<file path="src/rtl/display_pkg.sv">
// Shared constants, converter state encoding and BCD helper for the score display path.
// Latency: n/a (declarations only).
// Backpressure: n/a.
//
// Contents:
//   NUM_DIGITS   - number of seven-segment digits driven
//   BCD_MAX      - largest value representable in four BCD digits
//   AN_OFF       - anode pattern with every digit dark (anodes are active-low)
//   conv_state_t - converter FSM states
//   add3         - double-dabble per-nibble correction
package display_pkg;

  localparam int         NUM_DIGITS = 4;
  localparam int         BCD_MAX    = 9999;
  localparam logic [3:0] AN_OFF     = 4'b1111;

  typedef enum logic [1:0] {
    IDLE   = 2'd0,
    SHIFT  = 2'd1,
    COMMIT = 2'd2
  } conv_state_t;

  // Applied to one nibble in isolation; a nibble >= 5 would overflow past 9
  // once doubled by the following shift, so it is pre-biased by 3.
  function automatic logic [3:0] add3(input logic [3:0] nib);
    return (nib >= 4'd5) ? (nib + 4'd3) : nib;
  endfunction

endpackage

</file>
<file path="src/rtl/bin2bcd_seq.sv">
// Sequential binary-to-BCD converter (shift-and-add-3) with a one-deep pending request slot.
// Latency: start at cycle N -> SHIFT at N+1, COMMIT (bcd_valid) at N+1+SCORE_W.
// Backpressure: none; starts while busy land in the pending slot, newest request wins.
//
// Ports:
//   clk, rst   - clock (rising edge), asynchronous active-high reset
//   bin        - binary input, sampled when start=1 (values above BCD_MAX saturate)
//   start      - single-cycle conversion request
//   busy       - high in SHIFT and COMMIT
//   bcd        - four BCD digits, valid while bcd_valid=1
//   bcd_valid  - high for the single COMMIT cycle
module bin2bcd_seq
  import display_pkg::*;
#(
  parameter int SCORE_W = 14
) (
  input  logic               clk,
  input  logic               rst,
  input  logic [SCORE_W-1:0] bin,
  input  logic               start,
  output logic               busy,
  output logic [15:0]        bcd,
  output logic               bcd_valid
);

  localparam int                 SR_W  = 16 + SCORE_W;
  localparam int                 CNT_W = $clog2(SCORE_W + 1);
  localparam logic [CNT_W-1:0]   LAST  = CNT_W'(SCORE_W - 1);
  localparam logic [31:0]        MAX32 = 32'(BCD_MAX);
  localparam logic [SCORE_W-1:0] SAT_V = SCORE_W'(BCD_MAX);

  conv_state_t        state;
  logic [SR_W-1:0]    sr;        // {bcd[15:0], remaining binary bits}
  logic [SR_W-1:0]    sr_adj;
  logic [CNT_W-1:0]   iter;
  logic               pend_vld;
  logic [SCORE_W-1:0] pend_val;
  logic [SCORE_W-1:0] bin_sat;
  logic               next_vld;
  logic [SCORE_W-1:0] next_val;

  // Clamp at sample time so everything downstream fits in four BCD digits.
  always_comb begin
    bin_sat = bin;
    if (32'(bin) > MAX32) begin
      bin_sat = SAT_V;
    end
  end

  // Correct every BCD nibble before the shift; the binary tail is untouched.
  always_comb begin
    sr_adj = sr;
    for (int i = 0; i < NUM_DIGITS; i++) begin
      sr_adj[SCORE_W + 4*i +: 4] = add3(sr[SCORE_W + 4*i +: 4]);
    end
  end

  // A strobe arriving in the COMMIT cycle outranks an older pending value and
  // is chained straight into the next conversion.
  assign next_vld = start | pend_vld;
  assign next_val = start ? bin_sat : pend_val;

  always_ff @(posedge clk or posedge rst) begin
    if (rst) begin
      state    <= IDLE;
      sr       <= '0;
      iter     <= '0;
      pend_vld <= 1'b0;
      pend_val <= '0;
    end else begin
      case (state)
        IDLE: begin
          if (next_vld) begin
            sr       <= {16'd0, next_val};
            iter     <= '0;
            pend_vld <= 1'b0;
            state    <= SHIFT;
          end
        end
        SHIFT: begin
          sr   <= {sr_adj[SR_W-2:0], 1'b0};
          iter <= iter + 1'b1;
          if (iter == LAST) begin
            state <= COMMIT;
          end
          if (start) begin
            pend_vld <= 1'b1;
            pend_val <= bin_sat;
          end
        end
        COMMIT: begin
          // sr is held this cycle so the committed digits are stable.
          if (next_vld) begin
            sr       <= {16'd0, next_val};
            iter     <= '0;
            pend_vld <= 1'b0;
            state    <= SHIFT;
          end else begin
            state <= IDLE;
          end
        end
        default: begin
          state <= IDLE;
        end
      endcase
    end
  end

  assign busy      = (state != IDLE);
  assign bcd_valid = (state == COMMIT);
  assign bcd       = sr[SR_W-1 -: 16];

endmodule

</file>
<file path="src/rtl/score_display.sv">
// Binary score to 4-digit multiplexed common-anode seven-segment front end.
// Latency: score_valid at N -> bcd_reg at N+2+SCORE_W -> digit/an one cycle later.
// Backpressure: none; strobes during a conversion queue one deep, newest wins.
//
// Ports:
//   clk, rst     - clock (rising edge), asynchronous active-high reset
//   score        - binary score, sampled when score_valid=1
//   score_valid  - single-cycle load strobe
//   busy         - conversion in progress
//   digit        - BCD value of the currently lit digit (to segment7 number input)
//   an           - active-low anode enables, an[0] is the units digit
//
// Build option: define SCORE_DISPLAY_LEADING_BLANK_EN to darken leading zero
// digits (units digit always lit). Undefined shows all four digits.
module score_display
  import display_pkg::*;
#(
  parameter int SCORE_W     = 14,
  parameter int REFRESH_DIV = 100000
) (
  input  logic               clk,
  input  logic               rst,
  input  logic [SCORE_W-1:0] score,
  input  logic               score_valid,
  output logic               busy,
  output logic [3:0]         digit,
  output logic [3:0]         an
);

  localparam int               RCNT_W    = (REFRESH_DIV > 1) ? $clog2(REFRESH_DIV) : 1;
  localparam logic [RCNT_W-1:0] RCNT_LAST = RCNT_W'(REFRESH_DIV - 1);

  logic [RCNT_W-1:0] rcnt;
  logic [1:0]        idx;
  logic [15:0]       bcd_reg;
  logic [15:0]       conv_bcd;
  logic              conv_valid;
  logic [3:0]        sel_nib;
  logic [3:0]        an_nxt;

  bin2bcd_seq #(
    .SCORE_W (SCORE_W)
  ) u_conv (
    .clk       (clk),
    .rst       (rst),
    .bin       (score),
    .start     (score_valid),
    .busy      (busy),
    .bcd       (conv_bcd),
    .bcd_valid (conv_valid)
  );

  // Only fully converted values reach bcd_reg, so the scan never shows a
  // value mid-conversion.
  always_ff @(posedge clk or posedge rst) begin
    if (rst) begin
      bcd_reg <= '0;
    end else if (conv_valid) begin
      bcd_reg <= conv_bcd;
    end
  end

  // Refresh timer: idx moves on to the next digit each time the timer wraps.
  always_ff @(posedge clk or posedge rst) begin
    if (rst) begin
      rcnt <= '0;
      idx  <= 2'd0;
    end else if (rcnt == RCNT_LAST) begin
      rcnt <= '0;
      idx  <= idx + 2'd1;
    end else begin
      rcnt <= rcnt + 1'b1;
    end
  end

  assign sel_nib = bcd_reg[{idx, 2'b00} +: 4];

`ifdef SCORE_DISPLAY_LEADING_BLANK_EN
  // Position of the most significant nonzero digit; 0 when the value is 0,
  // which keeps the units digit lit for a zero score.
  logic [1:0] msd;

  always_comb begin
    msd = 2'd0;
    for (int i = 1; i < NUM_DIGITS; i++) begin
      if (bcd_reg[4*i +: 4] != 4'd0) begin
        msd = 2'(i);
      end
    end
  end

  assign an_nxt = (idx > msd) ? AN_OFF : ~(4'b0001 << idx);
`else
  assign an_nxt = ~(4'b0001 << idx);
`endif

  // digit and an come from the same idx in the same register stage, so they
  // always switch together.
  always_ff @(posedge clk or posedge rst) begin
    if (rst) begin
      digit <= 4'd0;
      an    <= AN_OFF;
    end else begin
      digit <= sel_nib;
      an    <= an_nxt;
    end
  end

endmodule

</file>
<file path="config.mk">
export PLATFORM = ihp-sg13g2
export DESIGN_NAME = score_display
export DESIGN_NICKNAME = d
export VERILOG_FILES = /design/src/rtl/display_pkg.sv /design/src/rtl/bin2bcd_seq.sv /design/src/rtl/score_display.sv
export SDC_FILE = /design/constraint.sdc
export NUM_CORES = 1
export LEC_CHECK = 0
export CORE_MARGIN = 20
export CORE_UTILIZATION = 50
export DETAILED_ROUTE_END_ITERATION = 10
export DONT_BUFFER_PORTS = 1
export MAX_ROUTING_LAYER = Metal4
export PLACE_DENSITY = 0.68
export SLEW_MARGIN = 5
export SYNTH_ARGS = -nofsm -noshare
export SYNTH_HDL_FRONTEND = slang
export SYNTH_SLANG_ARGS = --single-unit
</file>
<file path="constraint.sdc">
create_clock -name clk -period 3.6 [get_ports clk]
set_input_delay 0.54 -clock clk [delete_from_list [all_inputs] [get_ports clk]]
set_output_delay 0.54 -clock clk [all_outputs]
set_load 0.005 [all_outputs]
</file>
* Word-level counts from Yosys, hierarchy flattened *
Cells that the tools add are included.

word-level totals
  bits of input ports = 17
  word-level logic and storage cells = 59
  output and inout bits = 9
  register bits after elaboration = 94

cells by class
  bitwise gates (word level) = 2
  reduce and logical (&&, ||, !) cells = 7
  add/subtract/negate cells = 7
  shift-type cells = 2
  $lt $le $gt $ge = 5
  equal/unequal tests = 8
  muxes and demuxes = 18

operator list
  operator                                               number
  one-hot mux 30 bit (2 select lines)                    1
  two-way mux 30 bit                                     1
  two-way mux 14 bit                                     2
  adder 17 x 1 -> 17 bit, second input constant          1
  equality test 17 bit, second input constant            1
  two-way mux 17 bit                                     1
  >= comparator 4 x 3 -> 1 bit, second input constant    4
  two-way mux 4 bit                                      4
  indexed part select 16 x 5 -> 4 bit                    1
  greater-than comparator 14 bit, second input constant  1
  adder 4 x 2 -> 4 bit, second input constant            3
  one-hot mux 4 bit (2 select lines)                     1
  != test 2 x 1 -> 1 bit, second input constant          3
  one-hot mux 2 bit (3 select lines)                     1
  adder 4 x 1 -> 4 bit, second input constant            1
  equality test 4 bit, second input constant             1
  two-way mux 2 bit                                      2
  NOT 4 bit                                              1
  AND reduction 2 bit                                    2
  nonzero test 2 bit                                     2
  left shift 1 x 2 -> 4 bit, first input constant        1
  adder 3 x 2 -> 3 bit, second input constant            1
  two-way mux 1 bit                                      3
  two-way mux 3 bit                                      1
  9 further kinds                                        9

* Longest topological paths before layout *
Gate-level depths: netlist of the first run.

  depth after elaboration = 5
  depth in mapped cells = 6
  mapped depth without buffers = 4

* Cells and area by module *
A second synthesis of the first run with hierarchy kept.

unflattened totals
  cells, all modules = 449
  area, all modules = 8260.1 um^2

modules (own cells, without submodules)
  module         area each (um^2)  sequential area each (um^2)  cells each  instances
  bin2bcd_seq    4887.2            2498.4                       305         1
  score_display  3373.0            2106.5                       144         1

* Least setup slack after synthesis of the first run *
Ideal clock, no wire load.

  kind = input to register
  start point = input port score[5]
  end point = register u_conv.pend_val[0]
  data arrival time = 1168 ps
  required time = 3468 ps
  setup time = 132 ps
  path buffers = 1
  cell stages on the path = 5
  slack = 2300 ps
  cells stage by stage = or4_1 > a221oi_1 > buf_2 > nor2b_1 > a22oi_1

on the way
  cells in the longest elaborated chain, start to end = 3

RTL lines
  item                            RTL line             RTL
  start: declaration              score_display.sv:23  input logic [SCORE_W-1:0] score,
  greater-than comparator 14 bit  bin2bcd_seq.sv:45    if (32'(bin) > MAX32) begin
  two-way mux 14 bit              bin2bcd_seq.sv:45
  two-way mux 14 bit              bin2bcd_seq.sv:86    if (start) begin
  end signal: assignment          bin2bcd_seq.sv:88    pend_val <= bin_sat;
  end: declaration                bin2bcd_seq.sv:37    logic [SCORE_W-1:0] pend_val;

No other way between the ends.
A chain may end at the register's enable or synchronous reset.

* Worst setup path after layout of the first run *
  start point = register u_conv.state[0]
  end point = register u_conv.sr[29]

on the way
  cells in the longest elaborated chain, start to end = 4
  elaborated cells on any way between the ends = 8
  those cells by class = eq/ne: 3; mux: 1; reduce/logical: 4

RTL lines
  item                                                                           RTL line           RTL
  start: declaration                                                             bin2bcd_seq.sv:32  conv_state_t state;
  start signal: assignment                                                       bin2bcd_seq.sv:65  state <= IDLE;
  start signal: assignment                                                       bin2bcd_seq.sv:77  state <= SHIFT;
  start signal: assignment                                                       bin2bcd_seq.sv:84  state <= COMMIT;
  equality test 2 bit or zero test 2 bit (tied branches)                         bin2bcd_seq.sv:71  case (state)
  OR reduction 2 bit (no source line)                                            --
  != test 2 x 1 -> 1 bit (no source line) or nonzero test 2 bit (tied branches)  --
  AND reduction 2 bit (no source line)                                           --
  end signal: assignment                                                         bin2bcd_seq.sv:74  sr <= {16'd0, next_val};
  end signal: assignment                                                         bin2bcd_seq.sv:81  sr <= {sr_adj[SR_W-2:0], 1'b0};
  end signal: assignment                                                         bin2bcd_seq.sv:94  sr <= {16'd0, next_val};
  end: declaration                                                               bin2bcd_seq.sv:33  logic [SR_W-1:0] sr;

Several ways; a longest one is shown, not always the timed one.

==> results.md, run 1 <==
- RSZ-0062 raised after global routing: false
- # IOs: 26
- Iter 0 DRT Violations: 150
- Metal3 routed WL: between 5000 and 6000 um
- Setup violators final: 0
- Synth top area cells: dfrbpq_1 58%, o21ai_1 6.0%, mux2_1 4.4%, nand2_1 3.9%, nor2_1 2.2%
- Vias in the first global route: roughly 3,100
- Net count after synthesis: about 430
- Clock skew: around 4.7 ps
- Max_cap viols: 0
- Antenna violations before repair: 0
- Routed vias/inst: between 6 and 7
- Largest register FFs: 30
- Pwr dens: about 360 nW/um2
- Mapped Area: a little under 8000 um2
- Max-fanout violation count: 1
- Die Ht: between 150 and 200 um
- Worst EP required: approximately 3800 ps
- Fraction of layout cells with a size suffix above 1: 0.0469
- H-tree depth: 4
- Final min period: ~1500 ps
- CTS sink count: 94
- DR WL Metal4: around 250 um
- Area grow syn2layout: 5.60%
- Final wirelength: 11,300 um
- PnR Total Power: 3.02 mW
- Global-route wire length before repair: approximately 19,000 um
- Antenna cells: 0
- I/O Buffers: 0
- Worst Path Max Fanout: 8
- Dominant cell type by area after synthesis: dfrbpq_1
- Relative slew slack: 0.817
- Leakage power: 468 nW
- Yosys top cell area share: 0.583
- Register area: approximately 4600 um2
- Via count: 3,073
- Drt pass-1 iters: 4
- Largest net degree at the start of global routing: 18
- Clk slew on worst S/H paths: approximately 40 ps
- Highest Clock Rate: roughly 0.66 GHz
- HP Class: flip-flop to flip-flop
- Total setup buffers inserted after CTS: 0
- Maximum VDD drop: 0.00604 V
- Drt wl/cell: 25.1 um
- GRT Total Usage: 0.0802
- Status: finished, violations left
- Failing checks: fanout limit
- Post-CTS resize count: 0
- Die Span X: around 170 um
- Count of pins over their slew limit: 0
- Row cnt: 32
- Cts hold-fix bufs: 0
- Tapcells: 0
- Synthesized area per cell: 19.0 um2
- CTS max path bufs: 2
- Drt drc: 0
- Area of the multi-input gates: about 3000 um2
- Critical Path Start Type: flip-flop
- Crit end category: flip-flop
- Post-synthesis sequential area ratio: 0.583
- Clock root buffer master: buf_4
- Post-synth cell types: 32
- Grt ovf: 0
- Cts bufs inserted: 17
- Yosys reg bits: 94
- Fin crit share: 0.423
- Routability cong.: roughly 0.63
- Main synth FF type: dfrbpq_1
- Clock Latency Late Sink: ~330 ps
- Post-Syn Instances: between 400 and 500
- ANT nets after route: 0
- Synth warnings: 1
- CP arrival: 1740 ps
- Fillers: slightly above 800
- Die area: about 27,000 um2
- Nets: 465
- Hold Vio Cnt, Final: 0
- Starting Density: 0.522
- Detail Placement HPWL: ~8400 um
- CTS tree: built
- Total negative slack: 0 ps
- Critical path class: flip-flop to flip-flop
- Core ar.: roughly 15,000 um2
- DRT Metal2 WL: approximately 5900 um
- Worst-Margin Slew: about 460 ps
## synth_stat cells, types with 2 or more instances
library cell,count
a21o_1,9
a21oi_1,18
a221oi_1,3
a22oi_1,15
and2_1,8
and4_1,6
buf_1,10
buf_2,8
buf_8,2
dfrbpq_1,94
inv_1,22
mux2_1,19
mux4_1,4
nand2_1,43
nand2b_1,4
nand3_1,17
nand4_1,9
nor2_1,24
nor2b_1,9
nor3_1,6
o21ai_1,52
or2_1,5
or3_1,2
or4_1,3
xnor2_1,6
xor2_1,12
## power by group
| group | switching (mW) | total (mW) | internal (mW) |
|---|---|---|---|
| Clock | 0.241 | 0.578 | 0.336 |
| Sequential | 0.146 | 1.95 | 1.80 |
| Combinational | 0.281 | 0.497 | 0.216 |
## final timing paths
kind	cells after the start	end	startpoint	slack [ps]
worst max register to register	8	u_conv.sr[29]$_DFFE_PP0P_	u_conv.state[0]$_DFFE_PP0P_	2080
worst min-delay path	1	idx[1]$_DFFE_PP0P_	idx[1]$_DFFE_PP0P_	270
worst max-delay path	8	u_conv.sr[29]$_DFFE_PP0P_	u_conv.state[0]$_DFFE_PP0P_	2080
min in group asynchronous	2	u_conv.sr[0]$_DFFE_PP0P_	rst	580
worst min register to register	1	idx[1]$_DFFE_PP0P_	idx[1]$_DFFE_PP0P_	270
max in group asynchronous	5	u_conv.sr[12]$_DFFE_PP0P_	rst	2260
## layout by cell type, fill, tap and decap left out, types with 2 or more instances in the layout
master    instances
xnor2_1           6
mux4_1            4
a21o_1            9
nand3_1          17
nand2b_1          4
nand2_1          43
buf_8            16
or2_1             5
or4_1             3
xor2_1           12
and4_1            6
inv_1            24
nor2_1           24
a22oi_1          15
a221oi_1          3
a21oi_1          18
nor3_1            6
mux2_1           19
or3_1             2
buf_1            34
o21ai_1          52
dfrbpq_1         94
and2_1            8
nor2b_1           9
nand4_1           9
## cell families (layout without fill, tap and decap cells)
| family | after synthesis | in the layout | synth area share |
|---|---|---|---|
| and+or+nand+nor | 140 | 140 | 0.157 |
| AOI/OAI and AO/OA | 98 | 98 | 0.123 |
| DFF | 94 | 94 | 0.583 |
| buffers and inverters | 43 | 75 | 0.0413 |
| muxes | 23 | 23 | 0.0629 |
| xor gates and xnor gates | 18 | 18 | 0.0331 |
## final cells by class
cell class                 count  area share
timing repair buffer          34      0.0296
multi-input combinational    279       0.356
sequential                    94       0.552
clock buffer                  17      0.0470
inverter                      22      0.0143
clock inverter                 2     0.00130
## per-layer routing
metal	track usage	vias up	part of all wire
Metal3	0.0917	67	0.45
Metal5	-	-	0
Metal4	0	0	0.022
Metal2	0.145	1412	0.53
Metal1	-	1594	-
## critical path, stage by stage (launching register included)
cell and delay [ps]:
dfrbpq_1 250, nor2b_1 330, a21oi_2 110, buf_1 150, buf_1 130, buf_1 120, buf_1 150, o21ai_1 120
nand2_1 50
## stage by stage
| step | hold WS [ps] | utilization | cell area [um2] | cells | setup slack, ps |
|---|---|---|---|---|---|
| final | 274 | 0.551 | 8350 | 448 | 2080 |
| after global routing | 292 | 0.551 | 8350 | 448 | 1910 |
| after CTS | 276 | 0.551 | 8350 | 448 | 2080 |
| after detailed placement | 268 | 0.524 | 7940 | 429 | 1920 |
| after global placement | 265 | 0.524 | 7940 | 429 | 1970 |
| after floorplan | 259 | - | 7900 | 416 | 1230 |
Power figures use the tool's default switching activity.
==> run 2: changes to the inputs <==
--- a/config.mk
+++ b/config.mk
@@ -10,7 +10,7 @@
 export DETAILED_ROUTE_END_ITERATION = 10
 export DONT_BUFFER_PORTS = 1
 export MAX_ROUTING_LAYER = Metal4
-export PLACE_DENSITY = 0.68
+export PLACE_DENSITY = 0.71
 export SLEW_MARGIN = 5
 export SYNTH_ARGS = -nofsm -noshare
 export SYNTH_HDL_FRONTEND = slang
==> constraint.sdc (replaced) <==
create_clock -name clk -period 1.31 [get_ports clk]
set_input_delay 0.1965 -clock clk [delete_from_list [all_inputs] [get_ports clk]]
set_output_delay 0.1965 -clock clk [all_outputs]
set_load 0.005 [all_outputs]
==> run 2 against run 1 <==
Global-route usage down 0.35 points; die area stayed put; maximum frequency grew 27%; highest routed layer unchanged; the run still ends with fanout limit unresolved; sequential power rose to 2.7 times the previous value; cell area rose by 1.9%; clock-buffer cell count did not move; sequential cell count stayed put; clock power increased to 2.8 times the previous value; via count down 1.4%; worst setup slack worse by 2000 ps; combinational power grew to 2.8 times the previous value; critical path depth fell by 2; largest power group unchanged.
==> results.md, run 2 (synthesized netlist as in run 1, its figures left out) <==
- HP Class: input pin to flip-flop
- Post-Layout Cell Count: ~460
- Count of pins over their slew limit: 0
- Largest net degree at the start of global routing: 18
- Sw Pwr: 1.84 mW
- Cells on worst reg2reg path: 6
- Worst Path Max Fanout: 6
- Setup violators final: 0
- Core ar.: between 15,000 and 20,000 um2
- Leakage power: around 460 nW
- Sw frac: 0.221
- WHS Endpoint: u_conv.pend_vld$_DFFE_PP0P_
- Clock Latency Late Sink: roughly 330 ps
- Via count: ~3,000
- Drt wl/cell: 23.7 um
- Grt ovf: 0
- Fraction of layout cells with a size suffix above 1: 0.0540
- CP cell instances: nor2b_1 -> buf_1 -> buf_1 -> nand2_1 -> o21ai_1 -> a21o_1
- DRT Metal2 WL: 5810 um
- CTS max path bufs: 2
- Max_cap viols: 0
- Cts hold-fix bufs: 5
- Nets: 480
- Cells after DPL: approximately 440
- Metal3 routed WL: 5010 um
- Internal reg-to-reg setup slack: 110 ps
- Critical Path Source: u_conv.state[0]$_DFFE_PP0P_
- Max-fanout violation count: 1
- RSZ-0062 raised after global routing: false
- Failing checks: fanout limit
- GRT Total Usage: 0.0767
- H-tree depth: 4
- Pwr dens: 979 nW/um2
- Tapcells: 0
- Status: finished, violations left
- Routability cong.: 0.631
- Global-route wire length before repair: ~18,000 um
- Die area: roughly 27,000 um2
- Cts bufs inserted: 17
- Routed vias/inst: around 6.5
- Antenna violations before repair: 0
- ANT nets after route: 0
- Commonest non-fill, non-tap cells in the layout: 94 x dfrbpq_1, 52 x o21ai_1, 43 x nand2_1
- Post-CTS resize count: 0
- Die Span X: about 170 um
- Logic pwr share: 0.167
- Hold Vio Cnt, Final: 0
- Antenna cells: 0
- DP Area: between 8000 and 9000 um2
- Sequential Power Share: 0.642
- Total negative slack: 0 ps
- Starting Density: 0.522
- DR WL Metal4: about 130 um
- Worst EP required: between 1500 and 2000 ps
- Maximum VDD drop: around 0.019 V
- Drt drc: 0
- CP arrival: around 1400 ps
- Pint: 6.49 mW
- Highest Clock Rate: roughly 0.83 GHz
- Relative slew slack: 0.900
- Critical Path Start Type: flip-flop
- Final wirelength: 11,000 um
- Most common library cell in the layout ignoring fill and taps: dfrbpq_1
- Row cnt: 32
- Vias in the first global route: 3,185
- Critical Path Max Stage Delay: 270 ps
- Worst-Margin Slew: around 250 ps
- I/O Buffers: 0
- Fin util: 0.561
- CP top delay family: buffers and inverters
- Drt pass-1 iters: 4
- Iter 0 DRT Violations: 115
- Clk pwr share: 0.191
- Fin crit share: 0.917
- # IOs: 26
- Critical path's most frequent cell: buf_1
- CTS tree: built
- R2R Path Start: u_conv.state[0]$_DFFE_PP0P_
- Crit end category: flip-flop
- Largest register FFs: 30
- Detail Placement HPWL: between 8000 and 9000 um
- Die Ht: 166 um
- Clock root buffer master: buf_4
- Clock skew: around 3.9 ps
- Final min period: around 1200 ps
- Critical path class: flip-flop to flip-flop
- CTS sink count: 94
- Slowest CP cell: nor2b_1
- Area grow syn2layout: 7.64%
- Final Cell Area: about 8500 um2
- Clk slew on worst S/H paths: about 30 ps
- Total setup buffers inserted after CTS: 0
- Critical path buffers and inverters: 2
- Reg2reg end: u_conv.sr[12]$_DFFE_PP0P_
- Worst Hold Depth: 2
- Hold path start: score_valid
## run 2: changes by cell type in the layout (fill, tap and decap cells not counted)
cell           before  now
buf_2               0    3
inv_2               0    1
buf_1              34   41
inv_1              24   23
dlygate4sd3_1       0    5
## run 2: metrics by stage
step	hold slack, ps	worst slack, ps	total power, mW
2_1_floorplan	259	84.7	6.36
3_3_place_gp	267	228	6.70
3_5_place_dp	267	122	6.77
4_1_cts	6.48	120	8.38
5_1_grt	8.14	9.75	8.73
6_report	6.58	109	8.33
## run 2: worst reg2reg max path: stages (launching register included)
cell and delay, ps:
dfrbpq_1 240, nor2b_1 270, buf_1 220, buf_1 160, nand2_1 70, o21ai_1 40
a21o_1 90
## run 2: worst max path at each step
stage / cells after the start / slack [ps] / endpoint
floorplan: 1 / 80 / an[0]$_DFF_PP1_
global placement: 5 / 230 / rcnt[16]$_DFF_PP0_
detailed placement: 6 / 120 / u_conv.sr[12]$_DFFE_PP0P_
CTS: 6 / 120 / u_conv.sr[12]$_DFFE_PP0P_
global route: 5 / 10 / u_conv.iter[3]$_DFFE_PP0P_
finish: 6 / 110 / u_conv.sr[12]$_DFFE_PP0P_
## run 2: power groups by stage
stage	Combinational, mW	Clock (mW)	Sequential, mW
after global placement	1.32	0	5.38
after floorplan	1.10	0	5.26
final	1.39	1.59	5.35
after CTS	1.39	1.63	5.36
after detailed placement	1.37	0	5.40
after global routing	1.58	1.73	5.42
## run 2: area by class of cell
cell class                      instances  area, um2
Fill cell                             800       6650
Sequential cell                        94       4600
Multi-Input combinational cell        279       2970
Timing Repair Buffer                   49        406
Clock buffer                           17        392
Inverter                               22        122
Clock inverter                          2       10.9
## run 2: metal layers
metal | share of wire | GRT usage
Metal3 | 0.46 | 0.0896
Metal5 | 0 | -
Metal2 | 0.53 | 0.137
Metal4 | 0.012 | 0
